[src/rtl/maze_pkg.sv]
// Shared cell/orientation codes and helpers for the robot maze map engine.
package maze_pkg;

  localparam logic [2:0] WALL     = 3'd0;
  localparam logic [2:0] PATH     = 3'd1;
  localparam logic [2:0] BARRIER3 = 3'd2;
  localparam logic [2:0] BARRIER6 = 3'd3;
  localparam logic [2:0] BARRIER9 = 3'd4;
  localparam logic [2:0] BLACK    = 3'd7;

  localparam logic [1:0] ORIENT_N = 2'd0;
  localparam logic [1:0] ORIENT_W = 2'd1;
  localparam logic [1:0] ORIENT_S = 2'd2;
  localparam logic [1:0] ORIENT_E = 2'd3;

  function automatic logic is_barrier(input logic [7:0] c);
    return (c == 8'(BARRIER3)) || (c == 8'(BARRIER6)) || (c == 8'(BARRIER9));
  endfunction

  // Codes 5 and 6 are unused and behave like PATH.
  function automatic logic is_passable(input logic [7:0] c);
    return (c == 8'(PATH)) || (c == 8'd5) || (c == 8'd6) || (c == 8'(BLACK));
  endfunction

  function automatic logic [7:0] downgrade(input logic [7:0] c);
    case (c)
      8'(BARRIER9): return 8'(BARRIER6);
      8'(BARRIER6): return 8'(BARRIER3);
      default:      return 8'(PATH);
    endcase
  endfunction

  // One step in direction dir; the extra index bit makes 0-1 land out of grid.
  function automatic logic [10:0] step(input logic [4:0] row, input logic [5:0] col,
                                       input logic [1:0] dir);
    logic [4:0] r;
    logic [5:0] c;
    r = row;
    c = col;
    case (dir)
      ORIENT_N: r = row - 5'd1;
      ORIENT_W: c = col - 6'd1;
      ORIENT_S: r = row + 5'd1;
      default:  c = col + 6'd1;
    endcase
    return {r, c};
  endfunction

endpackage

[src/rtl/maze_cell_ram.sv]
// Grid cell storage: three combinational read ports, one synchronous write port,
// asynchronously cleared to all WALL with the start cell as PATH.
module maze_cell_ram
  import maze_pkg::*;
#(
  parameter int ROWS      = 10,
  parameter int COLS      = 20,
  parameter int CELL_W    = 3,
  parameter int START_ROW = ROWS - 1,
  parameter int START_COL = 0
) (
  input  logic              selected_clock,
  input  logic              reset,
  input  logic [3:0]        front_row,
  input  logic [4:0]        front_col,
  output logic [CELL_W-1:0] front_data,
  input  logic [3:0]        left_row,
  input  logic [4:0]        left_col,
  output logic [CELL_W-1:0] left_data,
  input  logic [3:0]        under_row,
  input  logic [4:0]        under_col,
  output logic [CELL_W-1:0] under_data,
  input  logic              we,
  input  logic [3:0]        wr_row,
  input  logic [4:0]        wr_col,
  input  logic [CELL_W-1:0] wr_data
);

  localparam int CELLS = ROWS * COLS;
  localparam int IDX_W = $clog2(CELLS);
  localparam int START_IDX = START_ROW * COLS + START_COL;

  logic [CELL_W-1:0] cells [CELLS];

  function automatic logic [IDX_W-1:0] idx(input logic [3:0] r, input logic [4:0] c);
    return IDX_W'(int'(r) * COLS + int'(c));
  endfunction

  always_ff @(posedge selected_clock or posedge reset) begin
    if (reset) begin
      for (int i = 0; i < CELLS; i++) begin
        cells[IDX_W'(i)] <= (i == START_IDX) ? CELL_W'(PATH) : CELL_W'(WALL);
      end
    end else if (we) begin
      cells[idx(wr_row, wr_col)] <= wr_data;
    end
  end

  assign front_data = cells[idx(front_row, front_col)];
  assign left_data  = cells[idx(left_row, left_col)];
  assign under_data = cells[idx(under_row, under_col)];

endmodule

[src/rtl/maze_map_engine.sv]
// Robot maze map engine: executes turn/advance/remove commands on a cell grid,
// supports cursor-based map editing and derives the robot's sensor bits.
module maze_map_engine #(
  parameter int ROWS          = 10,
  parameter int COLS          = 20,
  parameter int CELL_W        = 3,
  parameter int REMOVE_CYCLES = 3,
  parameter int START_ROW     = ROWS - 1,
  parameter int START_COL     = 0
) (
  input  logic              selected_clock,
  input  logic              reset,
  input  logic              girar,
  input  logic              avancar,
  input  logic              remover,
  input  logic              edit_mode,
  input  logic [3:0]        edit_dir,
  input  logic              edit_write,
  input  logic [CELL_W-1:0] edit_value,
  output logic              head_out,
  output logic              left_out,
  output logic              under_out,
  output logic              barrier_out,
  output logic              blocked,
  output logic              busy,
  output logic [3:0]        robo_row,
  output logic [4:0]        robo_col,
  output logic [1:0]        robo_orient,
  output logic [3:0]        cursor_row,
  output logic [4:0]        cursor_col
);
  import maze_pkg::*;

  localparam logic [1:0] ST_RUN    = 2'd0;
  localparam logic [1:0] ST_REMOVE = 2'd1;
  localparam logic [1:0] ST_EDIT   = 2'd2;

  logic [1:0]        state;
  logic [3:0]        cnt;
  logic [10:0]       front_pos, left_pos;
  logic              front_in, left_in;
  logic [3:0]        front_ram_row, left_ram_row;
  logic [4:0]        front_ram_col, left_ram_col;
  logic [CELL_W-1:0] front_data, left_data, under_data;
  logic [CELL_W-1:0] front_cell, left_cell, down_cell;
  logic              remove_go, rm_hit, edit_wr, we;
  logic [3:0]        cnt_next, rm_cnt;
  logic [1:0]        rm_state;
  logic [3:0]        wr_row, cur_row_next;
  logic [4:0]        wr_col, cur_col_next;
  logic [CELL_W-1:0] wr_data;

  assign front_pos = step({1'b0, robo_row}, {1'b0, robo_col}, robo_orient);
  assign left_pos  = step({1'b0, robo_row}, {1'b0, robo_col}, robo_orient + 2'd1);

  assign front_in = (front_pos[10:6] < 5'(ROWS)) && (front_pos[5:0] < 6'(COLS));
  assign left_in  = (left_pos[10:6] < 5'(ROWS)) && (left_pos[5:0] < 6'(COLS));

  // Out-of-grid neighbours read a safe address and are then forced to WALL.
  assign front_ram_row = front_in ? front_pos[9:6] : 4'd0;
  assign front_ram_col = front_in ? front_pos[4:0] : 5'd0;
  assign left_ram_row  = left_in ? left_pos[9:6] : 4'd0;
  assign left_ram_col  = left_in ? left_pos[4:0] : 5'd0;

  maze_cell_ram #(
    .ROWS(ROWS), .COLS(COLS), .CELL_W(CELL_W),
    .START_ROW(START_ROW), .START_COL(START_COL)
  ) u_ram (
    .selected_clock(selected_clock),
    .reset(reset),
    .front_row(front_ram_row), .front_col(front_ram_col), .front_data(front_data),
    .left_row(left_ram_row), .left_col(left_ram_col), .left_data(left_data),
    .under_row(robo_row), .under_col(robo_col), .under_data(under_data),
    .we(we), .wr_row(wr_row), .wr_col(wr_col), .wr_data(wr_data)
  );

  always_comb begin
    front_cell = front_in ? front_data : CELL_W'(WALL);
    left_cell  = left_in ? left_data : CELL_W'(WALL);
    down_cell  = CELL_W'(downgrade(8'(front_cell)));

    remove_go = !edit_mode && remover && !girar && !avancar &&
                is_barrier(8'(front_cell)) && (state == ST_RUN || state == ST_REMOVE);
    cnt_next  = (state == ST_REMOVE) ? cnt + 4'd1 : 4'd1;
    rm_hit    = remove_go && (cnt_next == 4'(REMOVE_CYCLES));
    rm_cnt    = rm_hit ? 4'd0 : cnt_next;
    rm_state  = (rm_hit && down_cell == CELL_W'(PATH)) ? ST_RUN : ST_REMOVE;

    edit_wr = (state == ST_EDIT) && edit_mode && edit_write;
    we      = edit_wr || rm_hit;
    wr_row  = edit_wr ? cursor_row : front_ram_row;
    wr_col  = edit_wr ? cursor_col : front_ram_col;
    wr_data = edit_wr ? edit_value : down_cell;

    cur_row_next = cursor_row;
    cur_col_next = cursor_col;
    case (edit_dir)
      4'b1000: if (cursor_row != 4'd0) cur_row_next = cursor_row - 4'd1;
      4'b0100: if (cursor_row != 4'(ROWS - 1)) cur_row_next = cursor_row + 4'd1;
      4'b0010: if (cursor_col != 5'd0) cur_col_next = cursor_col - 5'd1;
      4'b0001: if (cursor_col != 5'(COLS - 1)) cur_col_next = cursor_col + 5'd1;
      default: ;
    endcase
  end

  always_ff @(posedge selected_clock or posedge reset) begin
    if (reset) begin
      state       <= ST_RUN;
      cnt         <= 4'd0;
      robo_row    <= 4'(START_ROW);
      robo_col    <= 5'(START_COL);
      robo_orient <= ORIENT_N;
      cursor_row  <= 4'd0;
      cursor_col  <= 5'd0;
      blocked     <= 1'b0;
    end else begin
      blocked <= 1'b0;
      if (edit_mode) begin
        state <= ST_EDIT;
        cnt   <= 4'd0;
        if (state == ST_EDIT) begin
          cursor_row <= cur_row_next;
          cursor_col <= cur_col_next;
        end
      end else begin
        case (state)
          ST_RUN: begin
            if (girar) begin
              robo_orient <= robo_orient + 2'd1;
            end else if (avancar) begin
              if (front_in && is_passable(8'(front_cell))) begin
                robo_row <= front_pos[9:6];
                robo_col <= front_pos[4:0];
              end else begin
                blocked <= 1'b1;
              end
            end else if (remove_go) begin
              state <= rm_state;
              cnt   <= rm_cnt;
            end
          end
          ST_REMOVE: begin
            if (remove_go) begin
              state <= rm_state;
              cnt   <= rm_cnt;
            end else begin
              state <= ST_RUN;
              cnt   <= 4'd0;
            end
          end
          default: state <= ST_RUN;
        endcase
      end
    end
  end

  assign busy        = (state == ST_REMOVE);
  assign head_out    = (front_cell == CELL_W'(WALL));
  assign left_out    = (left_cell == CELL_W'(WALL));
  assign under_out   = (under_data == CELL_W'(BLACK));
  assign barrier_out = is_barrier(8'(front_cell));

endmodule

[config.mk]
export PLATFORM = asap7
export DESIGN_NAME = maze_map_engine
export DESIGN_NICKNAME = d
export VERILOG_FILES = /design/src/rtl/maze_pkg.sv /design/src/rtl/maze_cell_ram.sv /design/src/rtl/maze_map_engine.sv
export SDC_FILE = /design/constraint.sdc
export NUM_CORES = 2
export LEC_CHECK = 0
export CORE_MARGIN = 0.75
export CORE_UTILIZATION = 30
export CORNER = WC
export CTS_CLUSTER_SIZE = 8
export DETAILED_ROUTE_END_ITERATION = 6
export DONT_BUFFER_PORTS = 1
export SLEW_MARGIN = 15
export SYNTH_ARGS = -nofsm -noshare
export SYNTH_HDL_FRONTEND = slang
export SYNTH_HIERARCHICAL = 1
export SYNTH_MINIMUM_KEEP_SIZE = 0
export SYNTH_SLANG_ARGS = --single-unit
[constraint.sdc]
# times in ps, capacitances in fF
create_clock -name selected_clock -period 3930 [get_ports selected_clock]
set_input_delay 196.5 -clock selected_clock [delete_from_list [all_inputs] [get_ports selected_clock]]
set_output_delay 196.5 -clock selected_clock [all_outputs]
set_load 3 [all_outputs]
# Word level (Yosys, flattened, before mapping)
# Cells that the tools add are included.
# word_totals
wordCells	365
reg_bits	627
out_inout_bits	26
input_bits	14
# classes
n_lt_le_gt_ge	9
n_addsub	14
muxes	52
n_eq_ne	29
bitwise	7
n_mul	4
n_reduce_logical	42
# op_table
operator	count
bitwise mux 600 bit	1
binary-select mux 3 bit (select 8 bit)	3
two-way mux 4 bit	12
>= comparator 9 bit, second input constant	4
inverter 8 -> 9 bit	4
adder 8 x 6 -> 8 bit	4
two-way mux 3 bit	10
case mux 5 bit (2 select lines)	3
two-way mux 5 bit	5
demux 3 bit (select 8 bit)	1
multiplier 4 x 3 -> 6 bit, second input constant	4
case mux 6 bit (2 select lines)	2
case mux 4 bit (2 select lines)	2
== test 3 bit, second input constant	5
AND reduction 5 bit	3
logical AND 1 bit	13
< comparator 6 x 5 -> 1 bit, second input constant	2
< comparator 5 x 4 -> 1 bit, second input constant	2
< comparator 9 x 1 -> 1 bit, second input constant	1
!= test 3 bit, second input constant	3
adder 4 x 1 -> 4 bit, second input constant	2
== test 4 x 2 -> 1 bit, second input constant	2
two-way mux 2 bit	4
!= test 2 bit, second input constant	4
other kinds (32)	61

# Depth between registers and ports, before layout
# logic_depth
ltp_word	26
ltp_mapped	33
depth_no_buf	28

# Modules after synthesis
# Netlist, hierarchy kept.
# modules_own_cells
mod	seq_area_each_um2	cells_per_inst	instances	area_per_inst_um2
maze_cell_ram	208.552	5784	1	681.061
maze_map_engine	10.235	346	1	41.495

# Worst setup path before layout
# OpenSTA, ideal clock, no wires.
# synth_path
path_type	input port to flip-flop
from	input reset
to	register u_ram/cells[0] (netlist bit)
stages	5
setup_time_ps	28.7
t_required_ps	3901.3
path_buffers	0
arrival_ps	2461.8
setup_slack_ps	1439.5
cell_sequence	INVx1 > NAND2x1 > OR3x1 > NAND2x1 > OA21x2
# synth_between
elab_chain_len	2
# synth_rtl
item	line	rtl
start, declared	maze_map_engine.sv:12	input logic reset,
inverter 1 bit (no source line)	-	
AND reduction 2 bit (no source line)	-	
end signal, assigned by index	maze_cell_ram.sv:42	cells[IDX_W'(i)] <= (i == START_IDX) ? CELL_W'(PATH) : CELL_W'(WALL);
end signal, assigned by index	maze_cell_ram.sv:45	cells[idx(wr_row, wr_col)] <= wr_data;
end, declared	maze_cell_ram.sv:33	logic [CELL_W-1:0] cells [CELLS];
# No other way between the ends.
# A chain may end at the register's enable or synchronous reset.

# Worst setup path in the final report
# layout_path
from	register robo_orient[0]
to	register u_ram/cells[162] (netlist bit)
# layout_between
elab_cells_between_ends	41
cone_classes	add/sub (2); mul (2); order compare (4); eq/ne (5); mux (15); bitwise (2); reduce/logical (11)
# layout_lines
item	line	rtl
start, declared	maze_map_engine.sv:28	output logic [1:0] robo_orient,
start signal, assigned	maze_map_engine.sv:129	robo_orient <= robo_orient + 2'd1;
== test 2 bit / logical NOT 2 bit (equally long branches)	maze_pkg.sv:40	case (dir)
OR reduction 2 bit (no source line)	-	
case mux 6 bit (2 select lines)	maze_pkg.sv:40	
< comparator 6 x 5 -> 1 bit	maze_map_engine.sv:56	assign front_in = (front_pos[10:6] < 5'(ROWS)) && (front_pos[5:0] < 6'(COLS));
logical AND 1 bit	maze_map_engine.sv:56	
two-way mux 5 bit (*)	maze_map_engine.sv:61	assign front_ram_col = front_in ? front_pos[4:0] : 5'd0;
net front_ram_col[1]	maze_map_engine.sv:43	logic [4:0] front_ram_col, left_ram_col;
adder 8 x 6 -> 8 bit (*)	maze_cell_ram.sv:36	return IDX_W'(int'(r) * COLS + int'(c));
[4 not listed]	-	
net front_data[1]	maze_map_engine.sv:44	logic [CELL_W-1:0] front_data, left_data, under_data;
[2 not listed]	-	
logical OR 1 bit	maze_pkg.sv:17	return (c == 8'(BARRIER3)) || (c == 8'(BARRIER6)) || (c == 8'(BARRIER9));
logical OR 1 bit (*)	maze_pkg.sv:17	
logical AND 1 bit (*)	maze_map_engine.sv:82	remove_go = !edit_mode && remover && !girar && !avancar &&
logical AND 1 bit (*)	maze_map_engine.sv:83	is_barrier(8'(front_cell)) && (state == ST_RUN || state == ST_REMOVE);
logical AND 1 bit (*)	maze_map_engine.sv:85	rm_hit = remove_go && (cnt_next == 4'(REMOVE_CYCLES));
logical OR 1 bit (*)	maze_map_engine.sv:90	we = edit_wr || rm_hit;
net we	maze_map_engine.sv:46	logic remove_go, rm_hit, edit_wr, we;
AND reduction 2 bit (no source line) (*)	-	
# The timed path passes the listed nets; every way through them passes the cells marked *. The select of a mux whose other input is x is not followed.

==> summary.md <==
| Metric | Value |
|---|---|
| P&R area growth vs syn | `5.497%` |
| Clk_skew | `around 16 ps` |
| Clk Latency, worst-skew pair | `about 140 ps` |
| WL M3 | `11.54 mm` |
| Total GRT Usage | `10.67%` |
| Worst-path clk slew | `16 ps` |
| WHS Path Cells | `0` |
| R2R Path Start | `robo_orient[0]$_DFFE_PP0P_` |
| Pin count of the biggest net entering global routing | `82` |
| Max Slew Vio Count | `0` |
| Clock tree sinks | `about 630` |
| Count leader, synth | `NAND2x1` |
| Hold endpoint | `state[1]$_DFFE_PP0P_` |
| Post-DRT Antenna Nets | `0` |
| Critical path's largest stage delay | `between 100 and 150 ps` |
| Synth warn | `34` |
| Top post-synthesis cells by area | `DFFASRHQNx1, NAND2x1, OA211x2, OA21x2, DFFHQNx1` |
| First-pass GRT wire length | `33.10 mm` |
| Yosys cell types | `slightly above 50` |
| Maximum clock frequency | `471.6 MHz` |
| RSZ-0062 raised after global routing | `false` |
| M4 wire len | `about 3.6 mm` |
| Startpoint Class | `register` |
| Layout cell share with drive strength beyond 1 | `32.49%` |
| Grt total ovfl | `0` |
| Crit. End Element | `register` |
| Reg2reg end | `u_ram/cells[162]$_DFFE_PP_` |
| Avg Inst Size Synth | `~0.12 µm²` |
| Sequential-to-total area share from yosys stat | `a little under a third` |
| Top sig layer | `M6` |
| Reg2reg setup slack | `roughly 1800 ps` |
| CTS H-tree lvls | `3` |
| CP Max Fanout | `76` |
| Starting DRT DRC Count | `roughly 1900` |
| Routed length on M2 | `around 8.0 mm` |
| Buf/Inv on CP | `7` |
| Core Footprint | `0.002396 mm²` |
| IO buf count | `0` |
| Die height | `between 50 and 60 µm` |
| Antenna cell count | `0` |
| Worst EP arrival | `roughly 2200 ps` |
| Post-synthesis register bit count | `627` |
| Hold-fix buffers, CTS | `0` |
| Synthesized instance count | `about 6000` |
| CTS max path bufs | `3` |
| Worst path top cell family by delay | `buffers and inverters` |
| Top-area cell type share of the netlist area | `about 22%` |
| DR pass1 iterations | `4` |
| Vias/cell | `between 9 and 10` |
| WL per Instance | `3.572 µm` |
| Post-synth ARST share | `around 66%` |
| Slowest-stage cell, CP | `BUFx3` |
| Status | `completed` |
| Hold Startpoint | `edit_mode` |
| Worst Reg-to-Reg Cells | `27` |
| Via count | `slightly above 60000` |
| Post-CTS setup buffers | `0` |
| Setup TNS Final | `0 ps` |
| Vias in the first global route | `~51000` |
| Fin. Hold Viols | `0` |
| # DRC | `0` |
| HPWL after detailed placement | `15.24 mm` |
| Die Footprint | `0.002558 mm²` |
| TritonCTS buffer count | `88` |
| I/O pin count | `40` |
| Global placer's final weighted congestion | `roughly 0.6` |
| CTS root buffer | `BUFx16f` |
| Max Cap Violations | `0` |
| Post-Route WL | `approximately 24 mm` |
| Critical path class | `register to register` |
| Die width | `roughly 51 µm` |
| Fin nets | `approximately 6200` |
| Synth area leader | `DFFASRHQNx1` |
| CTS tree | `built` |
| Post-layout min period | `roughly 2100 ps` |
| Final setup violation count | `0` |
| Post-CTS sizing | `0` |
| Post-synth top cells | `NAND2x1, OA211x2, OR3x1` |
| HP Class | `input pin to register` |
| Synth Flop Type | `DFFASRHQNx1` |
| Max_slew headroom | `about an eighth` |
| Initial core utilization | `30.15%` |
| Site row count | `between 150 and 200` |
| Period utilization | `between 50% and 60%` |
| Crit path required time | `between 4000 and 5000 ps` |
| Post-Syn Area | `roughly 720 µm²` |
| Slew @ Worst Pin | `279.4 ps` |
## worst max-delay path by stage
stage | startpoint | end | slack, ps | cells after the start
final | robo_orient[0]$_DFFE_PP0P_ | u_ram/cells[162]$_DFFE_PP_ | 1810 | 27
after global routing | robo_orient[0]$_DFFE_PP0P_ | u_ram/cells[67]$_DFFE_PP_ | 1760 | 27
after CTS | robo_orient[0]$_DFFE_PP0P_ | u_ram/cells[67]$_DFFE_PP_ | 1843 | 27
after detailed placement | robo_orient[0]$_DFFE_PP0P_ | u_ram/cells[67]$_DFFE_PP_ | 1858 | 27
after global placement | robo_orient[0]$_DFFE_PP0P_ | u_ram/cells[163]$_DFFE_PP_ | 1881 | 27
after floorplan | reset | u_ram/cells[0]$_DFFE_PP_ | 1439 | 5
## kinds of logic (layout without fill, tap and decap cells)
kind of cell	after synthesis	count (layout)	synth area share [%]
XOR/XNOR	56	56	1.251
adder cells (fa/ha/maj)	19	19	0.4661
AO/OA/AOI/OAI	1885	1885	28.36
other	2	411	0.01211
buffers and inverters	1087	768	9.565
AND/OR/NAND/NOR	2454	2454	30.07
flip-flops	627	627	30.28
## worst register-to-register path, delay by kind of cell, from the launching register on
kind | cells | stage delay (ps)
buf+inv | 7 | 817
simple gates | 12 | 790
compound gates | 8 | 403
flops | 1 | 78
## stage by stage
step                      cells  utilization, %  setup slack, ps  area [µm²]  hold WS, ps
final                      6673           31.81             1810       762.3        34.55
after global routing       6673           31.81             1760       762.3        19.70
after CTS                  6663           31.76             1843       761.1        11.68
after detailed placement   6533           29.98             1858       718.3        97.04
after global placement     6533           29.98             1881       718.3        97.28
after floorplan            6539               -             1439       740.4        95.49
## per-layer routing
metal | vias to the layer above | track usage (%)
M1 | 21060 | -
M2 | 34775 | 24.33
M3 | 5597 | 21.78
M4 | 480 | 3.631
M5 | 19 | 2.257
M6 | 0 | 0
M7 | - | 0
## area by class of cell
class	count	area (µm²)
inverter	499	22.18
tap	453	13.21
sequential	627	218.8
tie	411	17.98
clock inverter	5	1.545
multi-input combinational	4414	434.6
fill	10959	1634
clock buffer	125	41.23
timing repair buffer	139	12.76
## placed cells by master (no fill, tap or decap), drive strengths merged, types with 4 or more instances in the layout
| master | netlist | routed |
|---|---|---|
| OR4 | 86 | 86 |
| XOR2 | 20 | 20 |
| OA211 | 901 | 901 |
| INV | 499 | 501 |
| OR2 | 15 | 15 |
| TIEHI | 2 | 411 |
| NOR2 | 96 | 96 |
| BUF | 588 | 264 |
| OA33 | 11 | 11 |
| DFFHQN | 216 | 216 |
| DFFASRHQN | 411 | 411 |
| AO221 | 4 | 4 |
| AO33 | 22 | 22 |
| AND3 | 179 | 179 |
| AO21 | 244 | 244 |
| NAND2 | 1307 | 1307 |
| XNOR2 | 36 | 36 |
| OA21 | 661 | 661 |
| OR3 | 670 | 670 |
| OA22 | 6 | 6 |
| AND2 | 52 | 52 |
| AOI21 | 9 | 9 |
| OAI21 | 7 | 7 |
| AO32 | 10 | 10 |
| AND4 | 40 | 40 |
| FA | 12 | 12 |
| MAJ | 7 | 7 |
## registers in the layout, summed over array words and instances (netlist names)
| signal | flops |
|---|---|
| robo_col | 5 |
| cursor_col | 5 |
| u_ram/cells | 600 |
| cnt | 4 |
| state | 2 |
| robo_orient | 2 |
| cursor_row | 4 |
| blocked | 1 |
| robo_row | 4 |
Power is left out: the tool's default activity adds up to more than one toggle a clock period on the data nets, which glitch-free logic cannot reach.
